## src/rtl/score_pkg.sv

```systemverilog
// Shared types and helpers for the score counter datapath.
package score_pkg;

  localparam int MAX_DIGITS = 6;
  localparam int RADIX_DEC  = 10;
  localparam int RADIX_HEX  = 16;

  typedef logic [3:0] digit_t;

  typedef enum logic {
    PLAY   = 1'b0,
    FROZEN = 1'b1
  } state_t;

  // Ripple +1 across the low n digits of a packed score, wrapping each digit at radix.
  function automatic logic [4*MAX_DIGITS-1:0] score_inc(
    input logic [4*MAX_DIGITS-1:0] value,
    input int                      n,
    input int                      radix
  );
    logic [4*MAX_DIGITS-1:0] result;
    logic                    carry;
    result = value;
    carry  = 1'b1;
    for (int i = 0; i < MAX_DIGITS; i++) begin
      if (i < n && carry) begin
        if (value[4*i +: 4] == digit_t'(radix - 1)) begin
          result[4*i +: 4] = 4'd0;
        end else begin
          result[4*i +: 4] = value[4*i +: 4] + 4'd1;
          carry            = 1'b0;
        end
      end
    end
    return result;
  endfunction

endpackage

```

## src/rtl/score_digit.sv

```systemverilog
// One score digit: modulo-RADIX register with carry-in and carry-out.
module score_digit
  import score_pkg::*;
#(
  parameter int RADIX = RADIX_DEC
) (
  input  logic   clk,
  input  logic   reset,
  input  logic   clr,
  input  logic   cin,
  output digit_t q,
  output logic   cout
);

  logic at_top;

  assign at_top = (q == digit_t'(RADIX - 1));
  assign cout   = cin & at_top;

  // NOTE: state registers use non-blocking assignments so every flop samples pre-edge values.
  always_ff @(posedge clk or posedge reset) begin
    if (reset) begin
      q <= '0;
    end else if (clr) begin
      q <= '0;
    end else if (cin) begin
      q <= at_top ? digit_t'(0) : q + digit_t'(1);
    end
  end

endmodule

```

## src/rtl/score_counter.sv

```systemverilog
// Multi-digit score counter with game-over freeze and sticky overflow.
// Optional high-score register enabled by defining SCORE_COUNTER_HIGH_SCORE_EN.
module score_counter
  import score_pkg::*;
#(
  parameter int NUM_DIGITS = 2,
  parameter int RADIX      = RADIX_DEC,
  parameter int SATURATE   = 1
) (
  input  logic                    clk,
  input  logic                    reset,
  input  logic                    point,
  input  logic                    clear,
  input  logic                    game_over,
  output logic [4*NUM_DIGITS-1:0] digits,
  output logic                    overflow,
  output logic                    frozen
`ifdef SCORE_COUNTER_HIGH_SCORE_EN
  ,
  output logic [4*NUM_DIGITS-1:0] high_score
`endif
);

  localparam logic SAT = (SATURATE != 0);

  state_t                state;
  logic                  point_q;
  logic                  inc;
  logic                  play;
  logic                  at_max;
  logic                  count_en;
  logic                  ovf_set;
  logic [NUM_DIGITS:0]   carry;

  assign inc      = point & ~point_q;
  assign play     = (state == PLAY);
  assign count_en = inc & play & ~(at_max & SAT);
  // In wrap mode the carry out of the top digit is exactly "incremented at maximum".
  assign ovf_set  = SAT ? (inc & play & at_max) : carry[NUM_DIGITS];
  assign carry[0] = count_en;

  // NOTE: every variable written in always_comb gets a default first, so no latch is inferred.
  always_comb begin
    at_max = 1'b1;
    for (int i = 0; i < NUM_DIGITS; i++) begin
      if (digits[4*i +: 4] != digit_t'(RADIX - 1)) at_max = 1'b0;
    end
  end

  for (genvar i = 0; i < NUM_DIGITS; i++) begin : g_digit
    score_digit #(
      .RADIX (RADIX)
    ) u_digit (
      .clk   (clk),
      .reset (reset),
      .clr   (clear),
      .cin   (carry[i]),
      .q     (digits[4*i +: 4]),
      .cout  (carry[i+1])
    );
  end

  // point_q resets high so a point held through reset does not score.
  always_ff @(posedge clk or posedge reset) begin
    if (reset) begin
      state    <= PLAY;
      frozen   <= 1'b0;
      point_q  <= 1'b1;
      overflow <= 1'b0;
    end else begin
      point_q <= point;
      if (clear)        overflow <= 1'b0;
      else if (ovf_set) overflow <= 1'b1;
      case (state)
        PLAY: begin
          if (!clear && game_over) begin
            state  <= FROZEN;
            frozen <= 1'b1;
          end
        end
        FROZEN: begin
          if (clear) begin
            state  <= PLAY;
            frozen <= 1'b0;
          end
        end
        default: begin
          state  <= PLAY;
          frozen <= 1'b0;
        end
      endcase
    end
  end

`ifdef SCORE_COUNTER_HIGH_SCORE_EN
  logic [4*MAX_DIGITS-1:0] cur_full;
  logic [4*MAX_DIGITS-1:0] post_full;
  logic [4*MAX_DIGITS-1:0] hs_full;
  logic                    to_frozen;

  assign cur_full  = (4*MAX_DIGITS)'(digits);
  assign hs_full   = (4*MAX_DIGITS)'(high_score);
  // The final point of a game scores on the same edge as the freeze, so compare the post-increment value.
  assign post_full = count_en ? score_inc(cur_full, NUM_DIGITS, RADIX) : cur_full;
  assign to_frozen = play & game_over & ~clear;

  always_ff @(posedge clk or posedge reset) begin
    if (reset) begin
      high_score <= '0;
    end else if (to_frozen && (post_full > hs_full)) begin
      high_score <= post_full[4*NUM_DIGITS-1:0];
    end
  end
`endif

endmodule

```

## config.mk

```make
export PLATFORM = asap7
export DESIGN_NAME = score_counter
export DESIGN_NICKNAME = d
export VERILOG_FILES = /design/src/rtl/score_pkg.sv /design/src/rtl/score_digit.sv /design/src/rtl/score_counter.sv
export SDC_FILE = /design/constraint.sdc
export NUM_CORES = 1
export LEC_CHECK = 0
export BUFFER_PORTS_ARGS = -buffer_cell BUFx2_ASAP7_75t_R
export CAP_MARGIN = 5
export CELL_PAD_IN_SITES_DETAIL_PLACEMENT = 0
export CELL_PAD_IN_SITES_GLOBAL_PLACEMENT = 2
export CORE_MARGIN = 0.5
export CORE_UTILIZATION = 37
export CORNER = WC
export DETAILED_ROUTE_END_ITERATION = 16
export PLACE_DENSITY_LB_ADDON = 0.1
export SLEW_MARGIN = 20
export SYNTH_ARGS = -nofsm -noshare
export SYNTH_HDL_FRONTEND = slang
export SYNTH_HIERARCHICAL = 1
export SYNTH_MINIMUM_KEEP_SIZE = 0
export SYNTH_SLANG_ARGS = --single-unit
```

## constraint.sdc

```tcl
# times in ps, capacitances in fF
create_clock -name clk -period 1430 [get_ports clk]
set_clock_uncertainty 15 [all_clocks]
set_input_delay 214.5 -clock clk [delete_from_list [all_inputs] [get_ports clk]]
set_output_delay 214.5 -clock clk [all_outputs]
set_load 2 [all_outputs]
```

Yosys cells after proc, flatten, opt, wreduce, memory -nomap -nowiden
Cells that the tools add are included.
- register bits after elaboration: 12
- input bits: 5
- output and inout port bits: 10
- logic and storage cells: 44
- add/subtract/negate cells: 2
- equal/unequal tests: 6
- muxes and demuxes: 16
- bitwise operators: 8
- reductions and logical operators: 6
- operator list (operator ; number):
    2-to-1 mux 4 bit ; 6
    adder 4 x 1 -> 4 bit, second input constant ; 2
    == test 4 bit, second input constant ; 2
    2-to-1 mux 1 bit ; 8
    != test 4 bit, second input constant ; 2
    nonzero test 2 bit ; 3
    bitwise AND 1 bit ; 5
    one-hot mux 1 bit (2 select lines) ; 2
    NOT 1 bit ; 3
    != test 2 x 1 -> 1 bit, second input constant ; 1
    != test 2 bit, second input constant ; 1
    AND reduction 2 bit ; 1
    logical AND 1 bit ; 1
    zero test 1 bit ; 1

Logic depth before layout (Yosys ltp)
Gate-level depths: netlist (run 1).
- depth in word-level cells: 8
- mapped depth: 10
- depth with buffers taken out: 10

Modules after synthesis
The synthesis (run 1) kept the hierarchy.
- modules (own cells, without submodules) (module ; instances ; cells each ; area each (um^2)):
    score_digit ; 2 ; 28 ; 3.587
    score_counter ; 1 ; 24 ; 3.266

Worst setup path before layout (run 1)
Ideal clock, no wire load.
- kind: in2reg
- from: in point
- to: reg g_digit[1].u_digit.q[3]
- arrival time: 485.8 ps
- path slack: 893.1 ps
- stages: 8
- path through: NAND3x2 > AOI21x1 > AND2x4 > AND4x2 > INVx1 > OR4x1 > AO21x1 > AOI21x1
- word-level cells in the longest chain between the ends: 5
- ends and longest elaborated chain (what ; RTL line ; source):
    start: declaration ; score_counter.sv:12 ; input logic point,
    bitwise AND 1 bit ; score_counter.sv:35 ; assign inc = point & ~point_q;
    bitwise AND 1 bit (2 in series) ; score_counter.sv:37 ; assign count_en = inc & play & ~(at_max & SAT);
    net carry[0] ; score_counter.sv:33 ; logic [NUM_DIGITS:0] carry;
    bitwise AND 1 bit ; score_digit.sv:18 ; assign cout = cin & at_top;
    net carry[1] ; score_counter.sv:33 ;
    nonzero test 2 bit (no line) ; - ;
    end signal: assignment ; score_digit.sv:27 ; q <= at_top ? digit_t'(0) : q + digit_t'(1);
    end: declaration ; score_digit.sv:11 ; output digit_t q,
The timed path passes the listed nets, and every way through them passes these cells.
A chain may end at the register's enable or synchronous reset.

Worst setup path in the final report (run 1)
- from: reg g_digit[0].u_digit.q[1]
- to: reg g_digit[1].u_digit.q[3]
- word-level cells in the longest chain between the ends: 7
- elaborated cells on any way between the ends: 8
- ends and longest elaborated chain (what ; RTL line ; source):
    start: declaration ; score_digit.sv:11 ;
    start signal: assignment ; score_digit.sv:27 ;
    != test 4 bit ; score_counter.sv:46 ; if (digits[4*i +: 4] != digit_t'(RADIX - 1)) at_max = 1'b0;
    2-to-1 mux 1 bit (2 in series) ; score_counter.sv:46 ;
    NOT 1 bit ; score_counter.sv:37 ;
    bitwise AND 1 bit ; score_counter.sv:37 ;
    net carry[0] ; score_counter.sv:33 ;
    bitwise AND 1 bit ; score_digit.sv:18 ;
    net carry[1] ; score_counter.sv:33 ;
    nonzero test 2 bit (no line) ; - ;
The timed path passes the listed nets, and every way through them passes these cells.

==> results of run 1 <==
==> flip-flops by register name (all words and copies together), names as in the netlist <==
name / cells
point_q: 1
g_digit.u_digit/q: 8
overflow: 1
state: 1
frozen: 1
==> cell type report <==
type,instances,area (um2)
flip-flops and latches,12,4.55
tie cells,12,0.525
repair buffers,14,1.02
inverters,23,1.27
clock buffers,4,0.394
multi-input cells,40,4.29
well taps,38,1.11
fillers,168,13.7
==> cells in the final DEF (no fill, tap or decap) <==
cell and instances:
OR4x1 4, BUFx2 17, AND4x2 1, BUFx8 1, NAND2x1 4, AO22x1 1
OA21x2 3, TIEHIx1 12, AND2x2 2, AND2x4 2, AOI21x1 3, INVx3 2
INVx4 3, AND4x1 2, DFFASRHQNx1 12, INVx1 13, NOR2x1 3, INVx2 5
AND3x1 4, XNOR2x2 2, AO32x1 1, NAND3x2 1, AO21x1 7
==> power by group through the flow <==
stage                     logic, mW  registers [mW]  clock network [mW]
after floorplan             0.00136         0.00549                   0
after global placement      0.00194         0.00552                   0
after global routing        0.00206         0.00539             0.00657
final                       0.00193         0.00538             0.00614
after CTS                   0.00195         0.00538             0.00628
after detailed placement    0.00194         0.00552                   0
==> metal layers <==
metal / vias up / GRT usage / part of all wire
M7: - / 0 / 0
M6: 0 / 0 / 0
M5: 0 / 0.0298 / 0.041
M4: 13 / 0.0196 / 0.035
M3: 28 / 0.113 / 0.46
M2: 395 / 0.135 / 0.45
M1: 285 / - / -
==> per-stage QoR <==
stage | cells | area [um2] | power [mW]
after global placement | 139 | 12.8 | 0.00746
after global routing | 143 | 13.2 | 0.0140
final | 143 | 13.2 | 0.0134
after floorplan | 88 | 10.7 | 0.00684
after CTS | 143 | 13.2 | 0.0136
after detailed placement | 139 | 12.8 | 0.00747
==> worst min-delay path: cells and delay by family, from the launching register on <==
| family | cells | cell delay [ps] |
|---|---|---|
| AOI/OAI and AO/OA | 1 | 32 |
| buffers and inverters | 1 | 15 |
| DFF | 1 | 86 |
==> worst paths after layout <==
check	end	slack, ps	depth (start not counted)
setup / recovery	g_digit[1].u_digit/q[3]	890	10
hold / removal	frozen	92	2
setup reg to reg	g_digit[1].u_digit/q[3]	890	10
hold reg to reg	frozen	92	2
max in group asynchronous	point_q	1208	2
min in group asynchronous	overflow	149	2
==> results.ini, run 1 <==
[run_status]
status=completed

[routing]
drtAntennaViolNets=0
vias=721
wire_per_inst_um=1.20
route.m4.wl_um=6
wl_m3_um=79
drc=0
first_pass_iters=2
via_per_inst=5.04
drt-initial-drc-count=15
m2_length_um=77
wl_um=171

[setup_path]
critPathMaxStageDelay_ps=134
crit_family=simple AND/OR/NAND/NOR gates
start_kind=flip-flop
required_ps=1447
cp-startpoint=g_digit[0].u_digit/q[1]
path_cells=INVx1 > INVx1 > AND4x1 > AOI21x1 > AND2x4 > AND4x2 > INVx1 > OR4x1 > AO21x1 > AOI21x1
worstPathMaxFanout=7
r2r_start=g_digit[0].u_digit/q[1]
end_kind=flip-flop
path_class=flip-flop to flip-flop
cpMaxStageDelayCell=DFFASRHQNx1
cp.arrival_ps=557
cp.buffers_inverters=3
cp_common_cell=INVx1

[worst_hold_path]
min-delay-start=frozen
hp-class=flip-flop to flip-flop

[clock_tree]
tritoncts=done
postCtsSetupBuffers=0
cts_buffers=3
cts.sinks=12
cts-root-buf=BUFx2
insertion_delay_ps=60
cts-resized-gates=0
htree_levels=1
path_clk_slew_ps=36
clock_path_buffers=2
cts_hold_buf=0

[placed_design]
place_ws_ps=847
place_congestion=0.484
port_buffers=14
dp_hpwl_um=142

[die]
die_x_um=6.28
start_util=0.384
die_y_um=6.28
std_cell_rows=19
core_area_um2=26.9
die_area_um2=39.5
ioPinCount=15

[job]
maxCapViolCount=0

[power]
power_frac_seq=0.400
power_density_mw_per_mm2=1020
swShare=0.296
combPwrFrac=0.143
clockPowerShare=0.457
internal-power_mw=0.00932
peakVddDrop_mv=0.493
p_switching_mw=0.00398
power_leakage_nw=147

[sta]
setup_viol=0
slew_viol_final=0
finalCriticalPeriod_ps=540
period_share=0.378
hold_viol_final=0
hold-worst-slack_ps=91.6
fmax_ghz=1.85
tightest_slew_ps=102
relSlewSlack=0.680
tns_ps=0
fin_ws_ps=890
rsz0062_at_grt=false

[synthesis]
synth_cells=79
ys_warn_count=34
syn_avg_cell_area_um2=0.131
netlist_area_um2=10.3

[grt]
grt_pass1_wl_um=303
grt_pass1_vias=742
overflow=0
grt_max_degree=8
grt_use_total=0.0601

[layout]
final_core_util=0.489
diodes=0
num-nets-final=111
drive_above_1_share=0.371
syn2layout_area_growth_pct=27.4

No activity file was read; power rests on OpenSTA's default activity.
==> run 2: changes to the inputs <==
--- a/config.mk
+++ b/config.mk
@@ -10,7 +10,7 @@
 export CELL_PAD_IN_SITES_DETAIL_PLACEMENT = 0
 export CELL_PAD_IN_SITES_GLOBAL_PLACEMENT = 2
 export CORE_MARGIN = 0.5
-export CORE_UTILIZATION = 37
+export CORE_UTILIZATION = 31
 export CORNER = WC
 export DETAILED_ROUTE_END_ITERATION = 16
 export PLACE_DENSITY_LB_ADDON = 0.1
==> constraint.sdc (replaced) <==
# times in ps, capacitances in fF
create_clock -name clk -period 438 [get_ports clk]
set_clock_uncertainty 15 [all_clocks]
set_input_delay 65.7 -clock clk [delete_from_list [all_inputs] [get_ports clk]]
set_output_delay 65.7 -clock clk [all_outputs]
set_load 2 [all_outputs]
==> run 2 against run 1 <==
  * The flow now finishes with violations (negative setup slack)
  * Hold slack worse by 77 ps
  * Critical path depth down 1
  * Clock-buffer cell count unchanged
  * Cell count up 21%
  * Combinational power rose to 3.8 times the previous value
  * Critical path type unchanged
  * Largest power group unchanged
==> results.ini, run 2 (synthesized netlist as in run 1, its figures left out) <==
[power]
peakVddDrop_mv=1.90  ; +290%
p_total_mw=0.0449  ; +230%
power_leakage_nw=198  ; +35%
power_density_mw_per_mm2=2950  ; +190%

[clock_tree]
cts_buffers=3  ; unchanged
cts-root-buf=BUFx2
insertion_delay_ps=61  ; about the same
cts.sinks=12  ; unchanged
path_clk_slew_ps=38  ; +2 ps
tritoncts=done
clock_path_buffers=2  ; unchanged
htree_levels=1  ; unchanged

[sta]
tightest_slew_ps=75.5  ; -27.0 ps
hold_viol_final=0  ; unchanged
fin_ws_ps=-11.5  ; -901 ps
rsz0062_at_grt=true
setup_viol=2  ; +2
period_share=1.03  ; +0.649
slew_viol_final=0  ; unchanged
relSlewSlack=0.764  ; +0.0843
finalCriticalPeriod_ps=449  ; -90.6 ps
tns_ps=-22.3  ; -22.3 ps
fmax_ghz=2.22  ; +20%

[routing]
drt-initial-drc-count=1  ; -14
first_pass_iters=2  ; unchanged
route.m4.wl_um=9  ; +50%
via_per_inst=4.70  ; -6.8%
wire_per_inst_um=1.20  ; about the same
drtAntennaViolNets=0  ; unchanged
wl_um=207  ; +21%
drc=0  ; unchanged
m2_length_um=83  ; +7.8%
vias=813  ; +13%
wl_m3_um=108  ; +37%

[die]
die_area_um2=45.8  ; +16%
core_area_um2=32.5  ; +21%
start_util=0.318  ; -0.0661
die_y_um=6.77  ; +7.8%
ioPinCount=15  ; unchanged
die_x_um=6.77  ; +7.8%
std_cell_rows=21  ; +2

[job]
maxCapViolCount=0  ; unchanged

[layout]
syn2layout_area_growth_pct=47.5
multiInputGateArea_um2=4.29  ; unchanged
largest-register=g_digit.u_digit/q
final_common_cell=BUFx2
register_area_um2=4.55  ; unchanged
diodes=0  ; unchanged
drive_above_1_share=0.527  ; +0.155
stdcell_area_um2=15.2  ; +16%
nFillCells=193  ; +15%
mostFrequentLayoutCells=43 x BUFx2, 12 x DFFASRHQNx1, 12 x TIEHIx1
largest_register_ffs=8  ; unchanged
num-nets-final=137  ; +23%

[placed_design]
port_buffers=14  ; unchanged
dp_hpwl_um=165  ; +16%
placed_area_um2=14.2  ; +11%
place_congestion=0.494  ; +2.1%
place_ws_ps=-15.6  ; -862 ps

[setup_path]
path_class=flip-flop to flip-flop
end_kind=flip-flop
worstPathMaxFanout=3  ; -4
cp.arrival_ps=473  ; -84 ps
required_ps=462  ; -985 ps
start_kind=flip-flop

[grt]
overflow=0  ; unchanged
grt_max_degree=8  ; unchanged
grt_pass1_wl_um=351  ; +16%
grt_use_total=0.0644  ; +0.00433
grt_pass1_vias=883  ; +19%

[run_status]
violations=negative setup slack
status=finished with violations

[worst_hold_path]
hp-class=input port to flip-flop

-- run 2: changes by cell type in the layout (fill, tap and decap cells not counted) --
cell and delta:
INVx2 +4, INVx1 -4, BUFx2 +26
-- run 2: power breakdown --
| part | internal, mW | leakage, nW | switching (mW) | total, mW |
|---|---|---|---|---|
| Sequential | 0.0166 | 23.8 | 0.000698 | 0.0173 |
| Clock | 0.0114 | 6.13 | 0.00878 | 0.0202 |
| Combinational | 0.00322 | 168 | 0.00404 | 0.00743 |
| Total | 0.0312 | 198 | 0.0135 | 0.0449 |
-- run 2: worst paths after layout --
check / from / endpoint / slack [ps] / cells past startpoint
setup / recovery: g_digit[0].u_digit/q[3] / g_digit[1].u_digit/q[0] / -11 / 9
hold / removal: clear / g_digit[1].u_digit/q[3] / 14 / 2
setup reg to reg: g_digit[0].u_digit/q[3] / g_digit[1].u_digit/q[0] / -11 / 9
hold reg to reg: frozen / frozen / 91 / 2
max in group asynchronous: reset / point_q / 337 / 3
min in group asynchronous: reset / state / 25 / 3
-- run 2: layout make-up --
cell class              instances  share of cell area
clock buffers                   4              0.0259
flip-flops and latches         12               0.299
repair buffers                 40               0.192
well taps                      42              0.0805
multi-input cells              40               0.282
tie cells                      12              0.0345
inverters                      23              0.0872
-- run 2: per-stage QoR --
step	hold WS [ps]	utilization	instances
finish	14.2	0.469	173
global route	11.4	0.469	173
CTS	14.5	0.467	172
detailed placement	66.3	0.436	160
global placement	65.6	0.436	160
floorplan	31.8	-	88
-- run 2: layer usage --
metal  vias to the layer above  part of all wire  GRT usage
M1                         337                 -          -
M3                          28              0.52      0.141
M2                         437              0.40      0.129
M5                           0             0.029     0.0240
M4                          11             0.043     0.0212
M6                           0                 0          0
M7                           -                 0          0
-- run 2: what timing repair did --
action                                  4_1_cts  5_1_grt
resized for setup                             1        0
setup buffers                                 6        1
hold buffers                                  2        0
endpoints found under the setup margin        1        4
pin swaps                                     7        3
hold endpoints to repair                      8        0
-- run 2: critical path, cell delays in order (launching register included) --
cell	delay, ps
DFFASRHQNx1	115
INVx4	18
AND4x1	56
AOI21x1	25
AND2x4	34
AND4x2	34
BUFx2	31
BUFx2	28
XNOR2x2	42
AND2x2	28
==> run 3: changes to the inputs <==
--- a/config.mk
+++ b/config.mk
@@ -7,10 +7,10 @@
 export LEC_CHECK = 0
 export BUFFER_PORTS_ARGS = -buffer_cell BUFx2_ASAP7_75t_R
 export CAP_MARGIN = 5
-export CELL_PAD_IN_SITES_DETAIL_PLACEMENT = 0
-export CELL_PAD_IN_SITES_GLOBAL_PLACEMENT = 2
+export CELL_PAD_IN_SITES_DETAIL_PLACEMENT = 1
+export CELL_PAD_IN_SITES_GLOBAL_PLACEMENT = 1
 export CORE_MARGIN = 0.5
-export CORE_UTILIZATION = 31
+export CORE_UTILIZATION = 38
 export CORNER = WC
 export DETAILED_ROUTE_END_ITERATION = 16
 export PLACE_DENSITY_LB_ADDON = 0.1
==> run 3 against run 2 <==
  * The flow still finishes with violations (negative setup slack)
  * Die area decreased by 16%
  * Flip-flop and latch count unchanged
  * Maximum frequency decreased by 0.92%
  * Critical path depth increased by 1
  * Cell count decreased by 2.9%
  * Via count increased by 4.1%
  * Sequential power about the same
  * Global-route usage increased by 1.5 points
  * Sequential share of layout area increased by 0.58 points
  * Register-to-register slack got worse by 4 ps
  * Wire length increased by 1.4%
  * Hold slack got worse by 12 ps
  * Critical path type unchanged
  * Largest power group is now sequential cells
  * Highest routed layer unchanged
==> results.ini, run 3 (synthesized netlist as in run 1, its figures left out) <==
[grt]
grt_max_degree=7  ; -1
grt_pass1_wl_um=355  ; +1.1%
grt_use_total=0.0798  ; +0.0154
grt_pass1_vias=834  ; -5.5%
overflow=0  ; unchanged

[setup_path]
end_kind=flip-flop
critPathMaxStageDelay_ps=105  ; -10 ps
start_kind=flip-flop
worstPathMaxFanout=3  ; unchanged
path_cells=INVx2 > INVx2 > AND4x1 > AOI21x1 > AND2x4 > AND4x2 > INVx2 > OR4x1 > AO21x1 > AOI21x1
path_class=flip-flop to flip-flop
required_ps=451  ; -10 ps
cp.arrival_ps=467  ; -6 ps
cpMaxStageDelayCell=DFFASRHQNx1
cp_common_cell=INVx2

[layout]
drive_above_1_share=0.523  ; -0.00364
num-nets-final=137  ; unchanged
diodes=0  ; unchanged
nFillCells=224  ; +16%
largest-register=g_digit.u_digit/q
final_common_cell=BUFx2
syn2layout_area_growth_pct=44.6
mostFrequentLayoutCells=43 x BUFx2, 12 x DFFASRHQNx1, 12 x TIEHIx1
largest_register_ffs=8  ; unchanged
register_area_um2=4.55  ; unchanged
multiInputGateArea_um2=4.29  ; unchanged

[placed_design]
place_congestion=0.494  ; about the same
port_buffers=14  ; unchanged
dp_hpwl_um=165  ; +0.43%

[sta]
relSlewSlack=0.790  ; +0.0259
fmax_ghz=2.20  ; -0.92%
setup_viol=1  ; -1
hold_viol_final=0  ; unchanged
tightest_slew_ps=67.2  ; -8.30 ps
hold-worst-slack_ps=2.63  ; -11.6 ps
rsz0062_at_grt=true
finalCriticalPeriod_ps=454  ; +4.19 ps
fin_ws_ps=-15.7  ; -4.19 ps
period_share=1.04  ; +0.00957
slew_viol_final=0  ; unchanged
tns_ps=-15.7  ; +6.64 ps

[routing]
wire_per_inst_um=1.25  ; +4.5%
wl_m3_um=107  ; -0.93%
drtAntennaViolNets=0  ; unchanged
route.m4.wl_um=14  ; +56%
m2_length_um=82  ; -1.2%
first_pass_iters=3  ; +1
drt-initial-drc-count=9  ; +8
via_per_inst=5.04  ; +7.2%
wl_um=210  ; +1.4%
drc=0  ; unchanged
vias=846  ; +4.1%

[die]
die_y_um=6.21  ; -8.3%
ioPinCount=15  ; unchanged
die_area_um2=38.6  ; -16%
core_area_um2=26.3  ; -19%
std_cell_rows=19  ; -9.5%
start_util=0.392  ; +0.0742
die_x_um=6.21  ; -8.3%

[worst_hold_path]
hp-class=input port to async pin

[clock_tree]
insertion_delay_ps=59  ; -3 ps
path_clk_slew_ps=33  ; -5 ps
tritoncts=done
htree_levels=1  ; unchanged
cts_buffers=3  ; unchanged
cts-root-buf=BUFx2
cts.sinks=12  ; unchanged
clock_path_buffers=2  ; unchanged

[run_status]
status=finished with violations
violations=negative setup slack

[power]
combPwrFrac=0.197  ; +0.032
peakVddDrop_mv=1.18  ; -38%
power_leakage_nw=194  ; -1.8%
p_total_mw=0.0379  ; -16%
swShare=0.326  ; +0.0257
clockPowerShare=0.347  ; -0.103
internal-power_mw=0.0253  ; -19%
p_switching_mw=0.0124  ; -8.5%
power_density_mw_per_mm2=2540  ; -14%
power_frac_seq=0.456  ; +0.072

[job]
maxCapViolCount=0  ; unchanged

run 3: cell count changes in the layout (fill, tap and decap cells not counted):
| cell | change |
|---|---|
| BUFx8 | -1 |
run 3: cell type report:
cell class              count  share of cell area
clock buffers               3              0.0146
inverters                  23              0.0889
multi-input cells          40               0.287
flip-flops and latches     12               0.305
well taps                  38              0.0742
tie cells                  12              0.0352
repair buffers             40               0.195
run 3: worst paths after layout:
| check | from | to | slack [ps] | depth (start not counted) |
|---|---|---|---|---|
| worst max-delay path | g_digit[1].u_digit/q[1] | g_digit[1].u_digit/q[3] | -16 | 10 |
| worst min-delay path | reset | g_digit[0].u_digit/q[1] | 3 | 2 |
| worst max register to register | g_digit[1].u_digit/q[1] | g_digit[1].u_digit/q[3] | -16 | 10 |
| worst min register to register | frozen | frozen | 91 | 2 |
| max in group asynchronous | reset | point_q | 363 | 2 |
| min in group clk | clear | g_digit[0].u_digit/q[3] | 19 | 2 |
run 3: power by group through the flow:
stage               Combinational, mW  Clock [mW]  Sequential (mW)
global placement              0.00715           0           0.0177
detailed placement            0.00717           0           0.0177
global route                  0.00796      0.0143           0.0173
floorplan                     0.00422           0           0.0179
finish                        0.00747      0.0131           0.0173
CTS                           0.00745      0.0135           0.0173
run 3: per-stage QoR:
step           setup WS [ps]   util  instances  instance area (um2)
2_1_floorplan          -65.1      -         88                 10.8
3_3_place_gp           -10.4  0.536        157                 14.1
3_5_place_dp           -15.8  0.536        157                 14.1
4_1_cts                -14.7  0.558        165                 14.7
5_1_grt                -28.4  0.567        168                 14.9
6_report               -15.7  0.567        168                 14.9
run 3: worst max-delay path, delay by kind of cell (launching register included):
| family | cells | cell delay [ps] |
|---|---|---|
| AOI/OAI and AO/OA | 3 | 77 |
| and+or+nand+nor | 4 | 171 |
| buffers and inverters | 3 | 53 |
| DFF | 1 | 105 |
run 3: what timing repair did:
item	in CTS	in global routing
resized for setup	0	1
setup endpoints to repair	1	4
hold endpoints to repair	1	0
hold buffers	1	0
gates cloned	0	0
pin swaps	7	6
setup buffers	4	3
run 3: routing by layer:
layer	vias to the layer above	track usage	share of wire
M1	337	-	-
M2	461	0.181	0.39
M3	36	0.160	0.51
M4	12	0.0258	0.067
M5	0	0.0253	0.029
M6	0	0	0
M7	-	0	0
